[src/rtl/wb_arbiter.sv]
// Writeback arbiter: one holding slot per functional-unit result port and a
// round-robin arbiter that forwards one held result per cycle to the single
// scoreboard writeback port. A presented grant stays locked while stalled so
// the payload remains stable under valid/ready handshaking.

package wb_arbiter_pkg;
  typedef struct packed {
    logic        valid;
    logic [5:0]  cause;
    logic [31:0] tval;
  } exception_t;

  typedef struct packed {
    logic [2:0]  index;
    logic [4:0]  rd;
    logic [31:0] result;
    exception_t  ex;
  } fu_result_t;
endpackage

module wb_arbiter
  import wb_arbiter_pkg::*;
#(
  parameter  int NUM_FU   = 3,
  localparam int FU_IDX_W = $clog2(NUM_FU)
) (
  input  logic                         clk_i,
  input  logic                         rst_ni,
  input  logic                         flush_i,
  input  logic       [NUM_FU-1:0]      fu_result_valid_i,
  output logic       [NUM_FU-1:0]      fu_result_ready_o,
  input  fu_result_t [NUM_FU-1:0]      fu_result_i,
  output logic                         wb_valid_o,
  input  logic                         wb_ready_i,
  output fu_result_t                   wb_result_o,
  output logic       [FU_IDX_W-1:0]    wb_fu_o
);

  logic       [NUM_FU-1:0]   full_q, full_d;
  fu_result_t [NUM_FU-1:0]   slot_q, slot_d;
  logic       [FU_IDX_W-1:0] rr_q, rr_d;
  logic       [FU_IDX_W-1:0] lock_fu_q, lock_fu_d;
  logic                      lock_q, lock_d;

  logic       [FU_IDX_W-1:0] grant_s;
  logic       [FU_IDX_W:0]   cand_s;
  logic                      found_s;
  logic                      wb_valid_s;
  logic                      pop_s;
  logic       [NUM_FU-1:0]   pop_vec_s;
  logic       [NUM_FU-1:0]   ready_s;
  logic       [NUM_FU-1:0]   push_s;

  // Grant selection: hold the locked FU while stalled, else first full slot after rr_q.
  always_comb begin
    grant_s = '0;
    found_s = 1'b0;
    cand_s  = '0;
    if (lock_q) begin
      grant_s = lock_fu_q;
    end else begin
      for (int k = 1; k <= NUM_FU; k++) begin
        cand_s = {1'b0, rr_q} + (FU_IDX_W + 1)'(k);
        if (cand_s >= (FU_IDX_W + 1)'(NUM_FU)) begin
          cand_s = cand_s - (FU_IDX_W + 1)'(NUM_FU);
        end else begin
          cand_s = cand_s;
        end
        if (!found_s && full_q[cand_s[FU_IDX_W-1:0]]) begin
          grant_s = cand_s[FU_IDX_W-1:0];
          found_s = 1'b1;
        end else begin
          found_s = found_s;
        end
      end
    end
  end

  // Handshake terms: pop of the granted slot, per-FU ready (can reload on a pop), pushes.
  always_comb begin
    wb_valid_s = |full_q;
    pop_s      = wb_valid_s & wb_ready_i;
    pop_vec_s  = '0;
    ready_s    = '0;
    push_s     = '0;
    for (int i = 0; i < NUM_FU; i++) begin
      pop_vec_s[i] = pop_s & (grant_s == FU_IDX_W'(i));
      ready_s[i]   = ~flush_i & (~full_q[i] | pop_vec_s[i]);
      push_s[i]    = fu_result_valid_i[i] & ready_s[i];
    end
  end

  // Next-state for slots, round-robin pointer and stall lock.
  always_comb begin
    full_d    = full_q;
    slot_d    = slot_q;
    rr_d      = rr_q;
    lock_d    = lock_q;
    lock_fu_d = lock_fu_q;
    for (int i = 0; i < NUM_FU; i++) begin
      if (push_s[i]) begin
        full_d[i] = 1'b1;
        slot_d[i] = fu_result_i[i];
      end else if (pop_vec_s[i]) begin
        full_d[i] = 1'b0;
      end else begin
        full_d[i] = full_q[i];
      end
    end
    if (pop_s) begin
      rr_d = grant_s;
    end else begin
      rr_d = rr_q;
    end
    if (flush_i) begin
      full_d = '0;
      lock_d = 1'b0;
    end else if (pop_s) begin
      lock_d = 1'b0;
    end else if (wb_valid_s) begin
      lock_d    = 1'b1;
      lock_fu_d = grant_s;
    end else begin
      lock_d = lock_q;
    end
  end

  // State registers; reset points rr at the last FU so FU0 wins first.
  always_ff @(posedge clk_i or negedge rst_ni) begin
    if (!rst_ni) begin
      full_q    <= '0;
      slot_q    <= '0;
      rr_q      <= FU_IDX_W'(NUM_FU - 1);
      lock_q    <= 1'b0;
      lock_fu_q <= '0;
    end else begin
      full_q    <= full_d;
      slot_q    <= slot_d;
      rr_q      <= rr_d;
      lock_q    <= lock_d;
      lock_fu_q <= lock_fu_d;
    end
  end

  assign fu_result_ready_o = ready_s;
  assign wb_valid_o        = wb_valid_s;
  assign wb_result_o       = wb_valid_s ? slot_q[grant_s] : '0;
  assign wb_fu_o           = wb_valid_s ? grant_s : '0;

endmodule

[config.mk]
export PLATFORM = ihp-sg13g2
export DESIGN_NAME = wb_arbiter
export DESIGN_NICKNAME = d
export VERILOG_FILES = /design/src/rtl/wb_arbiter.sv
export SDC_FILE = /design/constraint.sdc
export NUM_CORES = 1
export LEC_CHECK = 0
export ABC_AREA = 0
export CAP_MARGIN = 20
export CORE_MARGIN = 20
export CORE_UTILIZATION = 50
export DETAILED_ROUTE_END_ITERATION = 8
export DONT_BUFFER_PORTS = 1
export PLACE_DENSITY = 0.71
export SLEW_MARGIN = 20
export SYNTH_ARGS = -nofsm -noshare
export SYNTH_HDL_FRONTEND = slang
export SYNTH_SLANG_ARGS = --single-unit
[constraint.sdc]
create_clock -name clk_i -period 1.5 [get_ports clk_i]
set_input_delay 0.075 -clock clk_i [delete_from_list [all_inputs] [get_ports clk_i]]
set_output_delay 0.075 -clock clk_i [all_outputs]
set_load 0.02 [all_outputs]
[ihp-sg13g2_excerpts/config.mk]
# Some lines of ihp-sg13g2/config.mk
# A value set with ?= is a default, which the design's own settings replace.
export DONT_USE_CELLS += \
sg13g2_lgcp_1 \
sg13g2_sighold \
sg13g2_slgcp_1 \
sg13g2_dfrbp_2
export IO_PLACER_V ?= Metal2
export IO_PLACER_H ?= Metal3
export CORE_MARGIN ?= 17.5
export PLACE_DENSITY ?= 0.65
export MIN_ROUTING_LAYER    ?= Metal2
export MAX_ROUTING_LAYER    ?= Metal5
[ihp-sg13g2_excerpts/tech.lef]
# Some lines of ihp-sg13g2/lef/sg13g2_tech.lef
LAYER Metal1
  TYPE ROUTING ;
  DIRECTION HORIZONTAL ;
  PITCH 0.42 ;
  WIDTH 0.16 ;
END Metal1
LAYER Metal2
  TYPE ROUTING ;
  DIRECTION VERTICAL ;
  PITCH 0.48 ;
  WIDTH 0.20 ;
END Metal2
LAYER Metal3
  TYPE ROUTING ;
  DIRECTION HORIZONTAL ;
  PITCH 0.42 ;
  WIDTH 0.20 ;
END Metal3
LAYER Metal4
  TYPE ROUTING ;
  DIRECTION VERTICAL ;
  PITCH 0.48 ;
  WIDTH 0.20 ;
END Metal4
LAYER Metal5
  TYPE ROUTING ;
  DIRECTION HORIZONTAL ;
  PITCH 0.42 ;
  WIDTH 0.20 ;
END Metal5
# Some lines of ihp-sg13g2/lef/sg13g2_stdcell.lef
SITE CoreSite
  CLASS CORE ;
  SIZE 0.48 BY 3.78 ;
END CoreSite
[ihp-sg13g2_excerpts/setRC.tcl]
# Some lines of ihp-sg13g2/setRC.tcl
# kohm/um and pF/um, for estimates until the routed wires are extracted.
set_layer_rc -layer Metal2 -resistance 2.53519E-03 -capacitance 1.69121E-04
set_layer_rc -layer Metal3 -resistance 1.54329E-03 -capacitance 1.82832E-04
set_layer_rc -layer Metal4 -resistance 6.31424E-04 -capacitance 1.66454E-04
set_layer_rc -layer Metal5 -resistance 6.84051E-04 -capacitance 8.57431E-05
set_wire_rc -signal -resistance 2.07259E-03 -capacitance 1.73072E-04
set_wire_rc -clock -resistance 2.48603E-03 -capacitance 1.44812E-04
[ihp-sg13g2_excerpts/cells.lib]
/* Parts of the Liberty data used for synthesis and timing (excerpt, values as in the source).
   Cells: for some kinds of gate, the type with the most total area after synthesis of the first
   run. It also covers part of the worst setup path after layout of the first run. Some of that
   path's arcs have their delay table, in full. Of an arc's conditions, only those that set its
   delay on the path are kept. Other cells, attributes and tables are omitted. */
/* ihp-sg13g2/lib/sg13g2_stdcell_typ_1p20V_25C.lib */
library (sg13g2_stdcell_typ_1p20V_25C) {
  delay_model : table_lookup;
  capacitive_load_unit (1,pf);
  leakage_power_unit : "1pW";
  time_unit : "1ns";
  voltage_unit : "1V";
  nom_temperature : 25;
  nom_voltage : 1.2;
  operating_conditions (sg13g2_stdcell_typ_1p20V_25C) {
    process : 1;
    temperature : 25;
    voltage : 1.2;
  }
  lu_table_template (TIMING_DELAY_7x7ds1) {
    variable_1 : input_net_transition;
    variable_2 : total_output_net_capacitance;
  }
  cell (sg13g2_a22oi_1) {
    area : 10.8486;
    cell_leakage_power : 138.865;
    pin (Y) {
      direction : "output";
      function : "!((A1*A2)+(B1*B2))";
      timing () {
        related_pin : "B2";
        timing_sense : negative_unate;
        timing_type : combinational;
        when : "(A1 * !A2)";
        cell_rise (TIMING_DELAY_7x7ds1) {
          index_1 ("0.0186, 0.0966, 0.174, 0.3294, 0.6408, 1.263, 2.5074");
          index_2 ("0.001, 0.0234, 0.039, 0.0648, 0.108, 0.18, 0.3");
          values ( \
            "0.0488768, 0.181292, 0.271338, 0.41983, 0.66821, 1.08206, 1.77091", \
            "0.0767183, 0.216653, 0.307048, 0.455959, 0.704842, 1.11851, 1.80894", \
            "0.0944001, 0.250369, 0.341671, 0.49049, 0.739276, 1.15394, 1.84245", \
            "0.118289, 0.310258, 0.410019, 0.563008, 0.81227, 1.22599, 1.91567", \
            "0.150558, 0.4019, 0.523683, 0.69707, 0.958837, 1.37604, 2.06512", \
            "0.191179, 0.527392, 0.684325, 0.902302, 1.20882, 1.66016, 2.35871", \
            "0.240286, 0.68933, 0.902984, 1.18863, 1.58235, 2.12844, 2.91052" \
          );
        }
      }
    }
    pin (A1) {
      direction : "input";
      capacitance : 0.00310361;
    }
    pin (A2) {
      direction : "input";
      capacitance : 0.00309569;
    }
    pin (B1) {
      direction : "input";
      capacitance : 0.00303787;
    }
    pin (B2) {
      direction : "input";
      capacitance : 0.00301539;
    }
  }
  cell (sg13g2_dfrbpq_1) {
    area : 48.9888;
    cell_leakage_power : 510.516;
    pin (Q) {
      direction : "output";
      function : "IQ";
    }
    pin (CLK) {
      direction : "input";
      capacitance : 0.00276968;
    }
    pin (D) {
      direction : "input";
      capacitance : 0.00141962;
    }
    pin (RESET_B) {
      direction : "input";
      capacitance : 0.00508666;
    }
    ff (IQ,IQN) {
      clear : "RESET_B'";
      clocked_on : "CLK";
      next_state : "D";
    }
  }
  cell (sg13g2_mux2_1) {
    area : 18.144;
    cell_leakage_power : 246.339;
    pin (X) {
      direction : "output";
      function : "(!S*A0)+(S*A1)";
      timing () {
        related_pin : "S";
        timing_sense : negative_unate;
        timing_type : combinational;
        when : "(A0 * !A1)";
        cell_fall (TIMING_DELAY_7x7ds1) {
          index_1 ("0.0186, 0.0966, 0.174, 0.3294, 0.6408, 1.263, 2.5074");
          index_2 ("0.001, 0.0234, 0.039, 0.0648, 0.108, 0.18, 0.3");
          values ( \
            "0.138607, 0.204684, 0.240811, 0.299048, 0.395457, 0.555442, 0.821987", \
            "0.171992, 0.237997, 0.274246, 0.332492, 0.428918, 0.58914, 0.855724", \
            "0.193266, 0.259153, 0.295551, 0.353757, 0.450214, 0.610351, 0.876965", \
            "0.223782, 0.289763, 0.326061, 0.384371, 0.480781, 0.640974, 0.90745", \
            "0.268417, 0.334422, 0.370815, 0.429111, 0.525507, 0.685743, 0.952196", \
            "0.330238, 0.396961, 0.433315, 0.491585, 0.588106, 0.748273, 1.01484", \
            "0.412935, 0.481315, 0.517845, 0.576458, 0.672935, 0.833431, 1.0999" \
          );
        }
      }
    }
    pin (A0) {
      direction : "input";
      capacitance : 0.00278055;
    }
    pin (A1) {
      direction : "input";
      capacitance : 0.00288461;
    }
    pin (S) {
      direction : "input";
      capacitance : 0.00505031;
    }
  }
  cell (sg13g2_or2_2) {
    area : 10.8864;
    pin (X) {
      direction : "output";
      function : "(A+B)";
      timing () {
        related_pin : "A";
        timing_sense : positive_unate;
        timing_type : combinational;
        cell_fall (TIMING_DELAY_7x7ds1) {
          index_1 ("0.0186, 0.0966, 0.174, 0.3294, 0.6408, 1.263, 2.5074");
          index_2 ("0.001, 0.0468, 0.078, 0.1296, 0.216, 0.36, 0.6");
          values ( \
            "0.120569, 0.199018, 0.236608, 0.295678, 0.392412, 0.552065, 0.817967", \
            "0.151225, 0.230196, 0.268125, 0.327146, 0.423749, 0.583564, 0.849459", \
            "0.174911, 0.254961, 0.293035, 0.352274, 0.448916, 0.608921, 0.875103", \
            "0.212216, 0.295897, 0.334406, 0.393909, 0.490658, 0.650561, 0.916336", \
            "0.266902, 0.357146, 0.396738, 0.457039, 0.553795, 0.713829, 0.97956", \
            "0.340435, 0.4432, 0.485506, 0.547161, 0.643461, 0.802925, 1.06844", \
            "0.437949, 0.558947, 0.605648, 0.670843, 0.770231, 0.931074, 1.19526" \
          );
        }
      }
    }
    pin (A) {
      direction : "input";
      capacitance : 0.00245609;
    }
    pin (B) {
      direction : "input";
      capacitance : 0.00228363;
    }
  }
}
# Use of the excerpt's cells after synthesis of the first run
[synth_cells_by_type] cell="dfrbpq_1" count=245 total_area_um2=12002.3
[synth_cells_by_type] cell="mux2_1" count=297 total_area_um2=5388.8
[synth_cells_by_type] cell="a22oi_1" count=79 total_area_um2=857.0
[synth_cells_by_type] cell="or2_2" count=1 total_area_um2=10.9
[synth_cells_by_type] cell="other types (26)" count=208 total_area_um2=2061.2
[synth_cells_by_type] cell="total" count=830 total_area_um2=20320.1

# Slew, load and delay along the final worst setup path of the first run
# Loads are pin plus wire capacitance. Wire resistance can move a delay away from a plain table lookup.
[layout_path_start] kind="reg2out" launch_clock_arrival_ns=0.2811
[layout_path_arcs] cell="dfrbpq_2" arc="CLK -> Q" edge_in_out="rise -> fall" input_wire_delay_ns=0.0000 in_slew_ns=0.0248 fanout=3 load_cap_pF=0.0096 arc_delay_ns=0.1815
[layout_path_arcs] cell="or2_2" arc="A -> X" edge_in_out="fall -> fall" input_wire_delay_ns=0.0001 in_slew_ns=0.0286 fanout=2 load_cap_pF=0.0078 arc_delay_ns=0.1361
[layout_path_arcs] cell="a221oi_1" arc="B1 -> Y" edge_in_out="fall -> rise" input_wire_delay_ns=0.0001 in_slew_ns=0.0395 fanout=2 load_cap_pF=0.0078 arc_delay_ns=0.1635
[layout_path_arcs] cell="a21o_1" arc="B1 -> X" edge_in_out="rise -> rise" input_wire_delay_ns=0.0001 in_slew_ns=0.1609 fanout=2 load_cap_pF=0.0173 arc_delay_ns=0.1552
[layout_path_arcs] cell="buf_8" arc="A -> X" edge_in_out="rise -> rise" input_wire_delay_ns=0.0002 in_slew_ns=0.0825 fanout=5 load_cap_pF=0.0914 arc_delay_ns=0.1216
[layout_path_arcs] cell="buf_16" arc="A -> X" edge_in_out="rise -> rise" input_wire_delay_ns=0.0011 in_slew_ns=0.0588 fanout=4 load_cap_pF=0.0314 arc_delay_ns=0.0813
[layout_path_arcs] cell="buf_1" arc="A -> X" edge_in_out="rise -> rise" input_wire_delay_ns=0.0003 in_slew_ns=0.0234 fanout=1 load_cap_pF=0.0104 arc_delay_ns=0.0794
[layout_path_arcs] cell="mux2_1" arc="S -> X" edge_in_out="rise -> fall" input_wire_delay_ns=0.0002 in_slew_ns=0.0509 fanout=1 load_cap_pF=0.0112 arc_delay_ns=0.1824
[layout_path_arcs] cell="a22oi_1" arc="B2 -> Y" edge_in_out="fall -> rise" input_wire_delay_ns=0.0002 in_slew_ns=0.0575 fanout=1 load_cap_pF=0.0129 arc_delay_ns=0.1348
[layout_path_arcs] cell="inv_2" arc="A -> Y" edge_in_out="rise -> fall" input_wire_delay_ns=0.0002 in_slew_ns=0.1425 fanout=1 load_cap_pF=0.0273 arc_delay_ns=0.0950
[layout_capture] arrival_ns=1.6150 t_required_ns=1.4250 path_slack_ns=-0.1900

==> reports/metrics.cfg, run 1 <==
[timing]
setup_violations=232
timing.max_slew.rel_slack=0.7450
fin_skew_ns=0.01651
worst_slack_ns=-0.1900
period_minus_slack_ns=1.690
drv_fanout=1
setup_repair_after_global_routing_missed_its_margin=true
worst-slew-pin-transition_ns=0.6393
slew_violations=0
final_critical_path_share_of_the_clock_period=1.127
holdWs_ns=-0.06970
final-hold-violation-count=11
timing.fmax_mhz=591.7

[die]
die-width_um=241.6
pin_count=329
die_y_um=241.6
design.die.area_sq_um=58380
tapcell.inserted=0
floorplan.core_area_sq_um=39530
initial_core_util=0.5141
num_rows=52

[drt]
drt-total-wl_um=54730
detail_route.iter0.violations=546
post_drt_wl_per_cell_um=45.61
drt-pass1-iter-count=5
vias=8445
drt_drc_violations_left=0
drt.antenna.violating_nets=0
dr_vias_cell=7.038

[synth]
netlist_area_sq_um=20320
synth.lib_cells_used.distinct=30
yosysWarningCount=1
synthesis.nets=1074
ys_seq_elements=245
synth_top_cells_by_area=dfrbpq_1 (59%), mux2_1 (27%), a22oi_1 (4.2%)
synthTopCellsByCount=mux2_1 (297), dfrbpq_1 (245), inv_1 (88)
yosysTopAreaCell=dfrbpq_1
synthMostInstantiatedCell=mux2_1
post_synth.cell_area_avg_sq_um=24.49
postSynth.topFlopCell=dfrbpq_1
synthCells=830
post-synth-top-area-fraction=0.5907
sequential_cell_area_fraction_in_the_yosys_report=0.5907

[finish]
num-fill-cells=1315
diodes=0
area_of_combinational_cells_with_multiple_inputs_sq_um=7105
seqCellArea_sq_um=12010
drive_gt1_frac=0.2250
area_growth_syn_to_layout_pct=41.35
layout.cells.non_filler=1200
num-nets-final=1444

[status]
failed_checks=hold timing, fanout limit, setup timing
outcome=finished with violations

[place]
final_estimated_routing_congestion_in_global_placement=0.6043
placed_cells=879
placement.io_buffers=0
dp_hpwl_um=33540

[worst_setup_path]
crit_path_end_kind=primary output
arrival_ns=1.61
crit_path_top_delay_cell=dfrbpq_2
cp-start-kind=register
max_stage_delay_ns=0.18
r2r_cells=11
worstSetupPathType=register to primary output
rr_startpoint=full_q[1]
critical_path.reg2reg.endpoint=slot_q[133]
worstPathMaxFanout=5
reg2reg_setup_slack_ns=-0.11
crit_path_cell_trace=or2_2, a221oi_1, a21o_1, buf_8, buf_16, buf_1, mux2_1, a22oi_1, inv_2
worstPathRequired_ns=1.42

[clocking]
clockBufferDepth=3
numCtsBuffers=40
tritoncts_clock_tree=built
path_clk_slew_ns=0.03
root_buffer_master=buf_8
clock_sink_count=245
ctsHtreeMaxLevel=3
clock_latency_ns=0.30

[global_route]
grt_antenna_before_repair=0
grt_use_total=0.1103
vias_in_the_first_global_route=8496
grt.overflow.total=0
grt_max_degree=246
grt_pass1_wl_um=72300

[power_and_ir_drop]
leakage_nw=1053
power-per-cell-area_nw_per_um2=723.9
ir_worst_vdd_v=0.01062
fin_total_pwr_w=0.02080

[min_path]
worst_hold_path_type=input pin to async pin

[job]
max_cap_viol_count=0

-- sequential cells by signal, summed over array words and instances, names as in the netlist --
register and cells:
slot_q 237, full_q 3, lock_fu_q 2, rr_q 2
lock_q 1
-- layout by cell type (no fill, tap or decap) --
| cell | n |
|---|---|
| mux2_1 | 297 |
| nor3_2 | 1 |
| or2_2 | 1 |
| a21o_2 | 1 |
| nor2_1 | 5 |
| nand2_1 | 2 |
| nor2b_2 | 2 |
| inv_1 | 9 |
| mux2_2 | 19 |
| nand4_1 | 1 |
| buf_1 | 32 |
| nor2_2 | 3 |
| a22oi_1 | 79 |
| buf_4 | 10 |
| and2_1 | 3 |
| o21ai_1 | 4 |
| buf_8 | 41 |
| dfrbpq_2 | 5 |
| a21oi_1 | 5 |
| buf_2 | 24 |
| dlygate4sd3_1 | 243 |
| a21o_1 | 2 |
| a221oi_1 | 2 |
| and3_2 | 2 |
| a21oi_2 | 3 |
| nor2b_1 | 1 |
| nand2_2 | 2 |
| nor3_1 | 1 |
| buf_16 | 76 |
| nand3b_1 | 2 |
| dfrbpq_1 | 240 |
| nand2b_1 | 2 |
| inv_4 | 1 |
| inv_2 | 79 |
-- critical path: cells and delay by family (launching register included) --
family / cells / cell delay [ns]
AO/OA/AOI/OAI: 3 / 0.45
buffers and inverters: 4 / 0.37
flip-flops: 1 / 0.18
multiplexers: 1 / 0.18
AND/OR/NAND/NOR: 1 / 0.14
-- power breakdown --
group	switching, W	internal [W]
Combinational	0.00190	0.00236
Clock	0.00195	0.00359
Sequential	0.000554	0.0104
-- routing by layer --
metal | wire (um) | track usage | up-vias
Metal4 | 2265 | 0.005014 | 2
Metal1 | - | - | 3880
Metal3 | 23190 | 0.1732 | 307
Metal2 | 29270 | 0.2745 | 4256
Metal5 | 1 | 0 | -
-- stage by stage --
step | utilization | instance area (sq um) | setup slack [ns] | TNS [ns] | hold slack (ns)
5_1_grt | 0.7267 | 28730 | -0.3059 | -42.24 | -0.01418
4_1_cts | 0.6797 | 26870 | -0.1420 | -12.13 | -0.1245
3_3_place_gp | 0.5313 | 21000 | 0.02732 | 0 | 0.1450
2_1_floorplan | - | 20320 | 0.05453 | 0 | 0.1720
6_report | 0.7267 | 28730 | -0.1900 | -14.43 | -0.06970
3_5_place_dp | 0.5313 | 21000 | -0.1009 | -6.146 | 0.1473
-- how the worst max path moves through the flow --
stage / from / cells after the start / to / slack [ns]
finish: full_q[0] / 9 / wb_result_o[20] / -0.19
global route: full_q[2] / 9 / wb_result_o[20] / -0.31
CTS: full_q[0] / 9 / wb_result_o[63] / -0.14
detailed placement: full_q[1] / 8 / slot_q[27] / -0.10
global placement: full_q[1] / 8 / slot_q[27] / 0.03
floorplan: full_q[2] / 10 / slot_q[86] / 0.05
-- what timing repair did --
item	in CTS	in global routing
hold buffers	189	54
resized for setup	166	73
cloned	0	0
endpoints found under the setup margin	221	303
pin swaps	12	25
hold endpoints to repair	249	70
setup buffers	23	17
-- cell families (layout without fill, tap and decap cells) --
kind of cell | count (synthesis) | after routing | synth area share
flip-flops | 245 | 245 | 0.5907
multiplexers | 316 | 316 | 0.2839
AO/OA/AOI/OAI | 96 | 96 | 0.05093
AND/OR/NAND/NOR | 28 | 28 | 0.01322
buffers and inverters | 145 | 515 | 0.06134
-- cell type report --
| cell class | instances | area share |
|---|---|---|
| clock buffers | 42 | 0.05874 |
| inverters | 89 | 0.02204 |
| multi-input cells | 440 | 0.2473 |
| flip-flops and latches | 245 | 0.4181 |
| repair buffers | 384 | 0.2538 |
Note: power is estimated with default switching activity, not from simulation.
==> inputs of run 2 (changes only) <==
--- a/config.mk
+++ b/config.mk
@@ -5,13 +5,13 @@
 export SDC_FILE = /design/constraint.sdc
 export NUM_CORES = 1
 export LEC_CHECK = 0
-export ABC_AREA = 0
+export ABC_AREA = 1
 export CAP_MARGIN = 20
 export CORE_MARGIN = 20
 export CORE_UTILIZATION = 50
 export DETAILED_ROUTE_END_ITERATION = 8
 export DONT_BUFFER_PORTS = 1
-export PLACE_DENSITY = 0.71
+export PLACE_DENSITY = 0.7
 export SLEW_MARGIN = 20
 export SYNTH_ARGS = -nofsm -noshare
 export SYNTH_HDL_FRONTEND = slang
==> reports/metrics.cfg, run 2 <==
[die]
pin_count=329
tapcell.inserted=0
die_y_um=252.4
die-width_um=252.4
floorplan.core_area_sq_um=44110
initial_core_util=0.5116
design.die.area_sq_um=63730
num_rows=55

[worst_setup_path]
critical_path.top_delay_family=buffers and inverters
crit_path_start=rr_q[0]
cp-start-kind=register
rr_startpoint=rr_q[0]
cp_num_buf_inv=8
crit_path_cell_trace=buf_8, xnor2_1, nor2b_2, nor2_2, nand3_1, buf_2, a21oi_2, buf_2, nor2_2, buf_8, buf_8, buf_16, buf_1, a22oi_1, a21oi_1, buf_2
arrival_ns=2.04
max_stage_delay_ns=0.21
worstPathMaxFanout=8
crit_path_top_delay_cell=dfrbpq_2
crit_path_end_kind=primary output
worstSetupPathType=register to primary output
worstPathRequired_ns=1.42

[finish]
diodes=0
stdcell_area_sq_um=32930
drive_gt1_frac=0.1944
register_containing_the_most_flip_flops_in_the_final_layout=slot_q
largest_register_ff_count=237
num-nets-final=2230
reg.largest.list=slot_q: 237 flops, full_q: 3 flops
finalCoreUtilization=0.7466
area_growth_syn_to_layout_pct=45.94
layout_common_cells=nand2_1 (525), dlygate4sd3_1 (248), dfrbpq_1 (242), nand4_1 (238), buf_1 (164)
most_common_cell_after_layout_fill_and_taps_aside=nand2_1

[synth]
post_synth.cell_area_avg_sq_um=15.66
netlist_area_sq_um=22570
postSynth.topFlopCell=dfrbpq_1
yosysTopAreaCell=dfrbpq_1
post-synth-top-area-fraction=0.5320
ys_seq_elements=245
synthMostInstantiatedCell=nand2_1
synth_top_cells_by_area=dfrbpq_1 (53%), nand2_1 (18%), nand4_1 (11%)
yosysWarningCount=1
sequential_cell_area_fraction_in_the_yosys_report=0.5320
synthTopCellsByCount=nand2_1 (551), dfrbpq_1 (245), nand4_1 (238)
synthesis.nets=1685
synthCells=1441
synth.lib_cells_used.distinct=27

[drt]
wl_metal4_um=8285
post_drt_wl_per_cell_um=39.21
dr_vias_cell=7.251
vias=14400
drt_drc_violations_left=0
drt-pass1-iter-count=5
drt.antenna.violating_nets=0
detail_route.iter0.violations=1742
wl_metal3_um=32060
metal2_length_um=37440
drt-total-wl_um=77880

[clocking]
clock_latency_ns=0.30
tritoncts_clock_tree=built
clock_sink_count=245
root_buffer_master=buf_8
path_clk_slew_ns=0.03
clockBufferDepth=3
ctsHtreeMaxLevel=3
numCtsBuffers=40

[timing]
slew_violations=0
timing.fmax_mhz=473.9
period_minus_slack_ns=2.110
timing.max_slew.rel_slack=0.7740
worst_slack_ns=-0.6102
holdWs_ns=-0.06275
worst-slew-pin-transition_ns=0.5667
drv_fanout=0
setup_violations=325
fin_skew_ns=0.005909
final_critical_path_share_of_the_clock_period=1.407
setup_repair_after_global_routing_missed_its_margin=true
final-hold-violation-count=34

[global_route]
grt.overflow.total=0
grt_use_total=0.1470
grt_antenna_before_repair=0
grt_max_degree=237
vias_in_the_first_global_route=13360
grt_pass1_wl_um=107500

[place]
placement.io_buffers=0
placed_cell_area_sq_um=25040
final_estimated_routing_congestion_in_global_placement=0.6003
dp_hpwl_um=44470

[min_path]
worst_hold_path_type=input pin to async pin

[power_and_ir_drop]
power-per-cell-area_nw_per_um2=804.2
ir_worst_vdd_v=0.02187
leakage_nw=1072

[status]
outcome=finished with violations
failed_checks=hold timing, setup timing

[job]
max_cap_viol_count=0

-- run 2: changes by cell type after synthesis, moves of 19 or more --
cell     previous run  this run
inv_1              88        11
mux2_2             19         0
nand2_1             3       551
a21oi_1             8        88
mux2_1            297         0
buf_1              24       105
nand4_1             1       238
nand2_2             1        24
-- run 2: routing by layer --
| metal | part of all wire | vias to the layer above | global-route usage |
|---|---|---|---|
| Metal4 | 0.11 | 22 | 0.01606 |
| Metal5 | 0.0011 | - | 0 |
| Metal1 | - | 6301 | - |
| Metal3 | 0.41 | 1125 | 0.2135 |
| Metal2 | 0.48 | 6952 | 0.3786 |
-- run 2: final timing paths --
| path | end | slack, ns | cells past startpoint |
|---|---|---|---|
| min in group clk_i | slot_q[2] | 0.02 | 3 |
| worst min register to register | slot_q[13] | 0.29 | 2 |
| worst max-delay path | wb_result_o[52] | -0.61 | 16 |
| worst min-delay path | slot_q[226] | -0.06 | 0 |
| worst max register to register | slot_q[89] | -0.45 | 15 |
| max in group asynchronous | slot_q[68] | 0.87 | 2 |
-- run 2: layout make-up --
class                           count  area [sq um]
Fill cell                        1643         11180
Multi-Input combinational cell   1034          9306
Clock buffer                       42          1687
Sequential cell                   245         12010
Inverter                           12         70.76
Timing Repair Buffer              653          9859
-- run 2: cells by family after synthesis --
| family | after synthesis | synth area share |
|---|---|---|
| flops | 245 | 0.5320 |
| compound gates | 170 | 0.07482 |
| xor+xnor | 1 | 0.0006433 |
| simple gates | 863 | 0.3235 |
| buf+inv | 162 | 0.06908 |
-- run 2: per-stage QoR --
stage	total power [W]	setup slack, ns	hold slack [ns]	std cells	setup TNS, ns
final	0.02648	-0.6102	-0.06275	1986	-116.64
after global routing	0.02721	-0.7187	0.01494	1986	-153.77
after CTS	0.02540	-0.4675	0.01534	1938	-88.32
after detailed placement	0.01775	-0.3385	0.1374	1627	-68.65
after global placement	0.01762	-0.2289	0.1362	1626	-47.65
after floorplan	0.01444	-0.02423	0.1720	1441	-0.3417
-- run 2: where the power goes --
| group | total, W | switching (W) | internal [W] |
|---|---|---|---|
| combinational | 0.00964 | 0.00466 | 0.00499 |
| clock | 0.00558 | 0.00199 | 0.00359 |
| sequential | 0.0113 | 0.000607 | 0.0107 |
-- run 2: timing repair --
item | CTS | global route
endpoints found under the setup margin | 325 | 325
setup buffers | 25 | 9
hold endpoints to repair | 249 | 0
gates cloned | 0 | 0
resized for setup | 146 | 40
hold buffers | 248 | 0
pin swaps | 42 | 21
-- run 2: worst reg2reg max path: stages, from the launching register on --
cell and delay [ns]:
dfrbpq_2 0.21, buf_8 0.09, xnor2_1 0.13, nor2b_2 0.07
nor2_2 0.10, nand3_1 0.14, buf_2 0.11, a21oi_2 0.08
buf_1 0.08, buf_1 0.06, nand3_1 0.10, nand2_2 0.09
buf_8 0.11, buf_2 0.13, nand4_1 0.18, nand2_1 0.13
==> inputs of run 3 (changes only) <==
--- a/config.mk
+++ b/config.mk
@@ -12,6 +12,7 @@
 export DETAILED_ROUTE_END_ITERATION = 8
 export DONT_BUFFER_PORTS = 1
 export PLACE_DENSITY = 0.7
+export SETUP_SLACK_MARGIN = 0.3
 export SLEW_MARGIN = 20
 export SYNTH_ARGS = -nofsm -noshare
 export SYNTH_HDL_FRONTEND = slang
==> reports/metrics.cfg, run 3 (synthesized netlist as in run 2, its figures left out) <==
[power_and_ir_drop]
power-per-cell-area_nw_per_um2=758.0
power.internal_w=0.01976
ir_worst_vdd_v=0.01005
p_seq_frac=0.414
leakage_nw=991.9
netSwitchingFraction=0.2827
power.net_switching_w=0.007789
pwr-share-comb=0.382
clock_power_share=0.203

[timing]
period_minus_slack_ns=2.092
worst_slack_ns=-0.5924
setup_repair_after_global_routing_missed_its_margin=true
fin_skew_ns=0.006951
timing.fmax_mhz=477.9
drv_fanout=0
final_critical_path_share_of_the_clock_period=1.395
setup_violations=325
slew_violations=0
holdWs_ns=-0.06672
worst-slew-pin-transition_ns=0.3430
final-hold-violation-count=99
timing.max_slew.rel_slack=0.8632

[finish]
area_of_combinational_cells_with_multiple_inputs_sq_um=10930
num-nets-final=2214
reg.largest.list=slot_q: 237 flops, full_q: 3 flops
drive_gt1_frac=0.4056
area_growth_syn_to_layout_pct=61.08
num-fill-cells=1233
layout_common_cells=nand2_2 (419), dlygate4sd3_1 (247), dfrbpq_1 (240), nand4_1 (238), buf_1 (162)
seqCellArea_sq_um=12010
stdcell_area_sq_um=36350
layout.cells.non_filler=1970
most_common_cell_after_layout_fill_and_taps_aside=nand2_2
finalCoreUtilization=0.8241
diodes=0
largest_register_ff_count=237
register_containing_the_most_flip_flops_in_the_final_layout=slot_q

[die]
die_y_um=252.4
num_rows=55
die-width_um=252.4
pin_count=329
initial_core_util=0.5116
floorplan.core_area_sq_um=44110
tapcell.inserted=0
design.die.area_sq_um=63730

[drt]
drt-pass1-iter-count=5
dr_vias_cell=7.380
vias=14540
detail_route.iter0.violations=1586
post_drt_wl_per_cell_um=41.68
drt-total-wl_um=82120
drt.antenna.violating_nets=0
drt_drc_violations_left=0

[place]
placed_cell_area_sq_um=24540
placement.io_buffers=0
dp_hpwl_um=44460
final_estimated_routing_congestion_in_global_placement=0.5901
placed_cells=1554

[global_route]
metal2_usage=0.3734
use_metal3=0.2146
vias_in_the_first_global_route=13170
top_usage_layer=Metal2
grt_use_total=0.1464
grt.overflow.total=0
grt_max_degree=242
grt_antenna_before_repair=0
metal4_usage=0.01674
grt_pass1_wl_um=106800

[clocking]
clock_latency_ns=0.30
clockBufferDepth=3
ctsHtreeMaxLevel=3
root_buffer_master=buf_8
clock_sink_count=245
numCtsBuffers=40
path_clk_slew_ns=0.03
tritoncts_clock_tree=built

[worst_setup_path]
cp-start-kind=register
critical_path.reg2reg.endpoint=slot_q[122]
arrival_ns=2.02
rr_startpoint=rr_q[0]
crit_path_end_kind=primary output
worstPathMaxFanout=8
worstPathRequired_ns=1.42
r2r_cells=19
worstSetupPathType=register to primary output
reg2reg_setup_slack_ns=-0.53

[status]
outcome=finished with violations
failed_checks=hold timing, setup timing

[min_path]
worst_hold_path_type=input pin to async pin

[job]
max_cap_viol_count=0

run 3: changes by cell type in the layout (fill, tap and decap cells not counted), moves of 4 or more:
cell     change
buf_2       -46
buf_4       -21
a21oi_2     +50
buf_16      +58
buf_8        -4
nand2_1    -369
a21oi_1     -50
nand2_2    +369
run 3: layout make-up:
type                            instances  share of cell area
Clock buffer                           42             0.04642
Multi-Input combinational cell       1034              0.3008
Inverter                               12            0.002047
Timing Repair Buffer                  637              0.3203
Sequential cell                       245              0.3305
run 3: power by group through the flow:
stage / sequential, W / combinational [W] / clock [W]
after floorplan: 0.0111 / 0.00430 / 0
after global placement: 0.0112 / 0.00583 / 0
after detailed placement: 0.0112 / 0.00592 / 0
after CTS: 0.0113 / 0.00813 / 0.00555
after global routing: 0.0115 / 0.0110 / 0.00581
final: 0.0114 / 0.0105 / 0.00560
run 3: worst max-delay path, cell delays in order, from the launching register on:
cell	delay [ns]
dfrbpq_2	0.23
buf_8	0.10
buf_1	0.06
nand3_1	0.05
nand2_2	0.05
nor2_2	0.10
nand3_1	0.17
a21oi_2	0.14
buf_2	0.12
nor2_2	0.06
buf_8	0.09
buf_16	0.09
buf_16	0.08
a22oi_1	0.13
a21oi_1	0.10
buf_2	0.12
run 3: metrics by stage:
stage,power [W],setup TNS [ns],setup slack (ns)
2_1_floorplan,0.01537,-0.6948,-0.02423
3_3_place_gp,0.01706,-50.09,-0.2725
3_5_place_dp,0.01717,-70.83,-0.4048
4_1_cts,0.02494,-99.27,-0.4209
5_1_grt,0.02834,-179.39,-0.7155
6_report,0.02755,-143.24,-0.5924
run 3: layer usage:
| layer | wire length [um] | vias to the layer above |
|---|---|---|
| Metal1 | - | 6287 |
| Metal5 | 275 | - |
| Metal2 | 39640 | 7034 |
| Metal4 | 9440 | 26 |
| Metal3 | 32760 | 1192 |
run 3: worst max-delay path by stage:
stage                            to  cells after the start    start
global route        wb_result_o[49]                     14  rr_q[0]
detailed placement        slot_q[2]                     16  rr_q[1]
floorplan                slot_q[67]                     18  rr_q[0]
finish              wb_result_o[49]                     15  rr_q[0]
global placement    wb_result_o[41]                     13  rr_q[1]
CTS                 wb_result_o[41]                     15  rr_q[0]
run 3: timing repair:
item,4_1_cts,5_1_grt
gates resized for setup,332,373
setup buffers,43,45
pin swaps,88,104
endpoints found under the setup margin,327,330
endpoints found under the hold margin,243,0
hold buffers,247,0
gates cloned,0,0
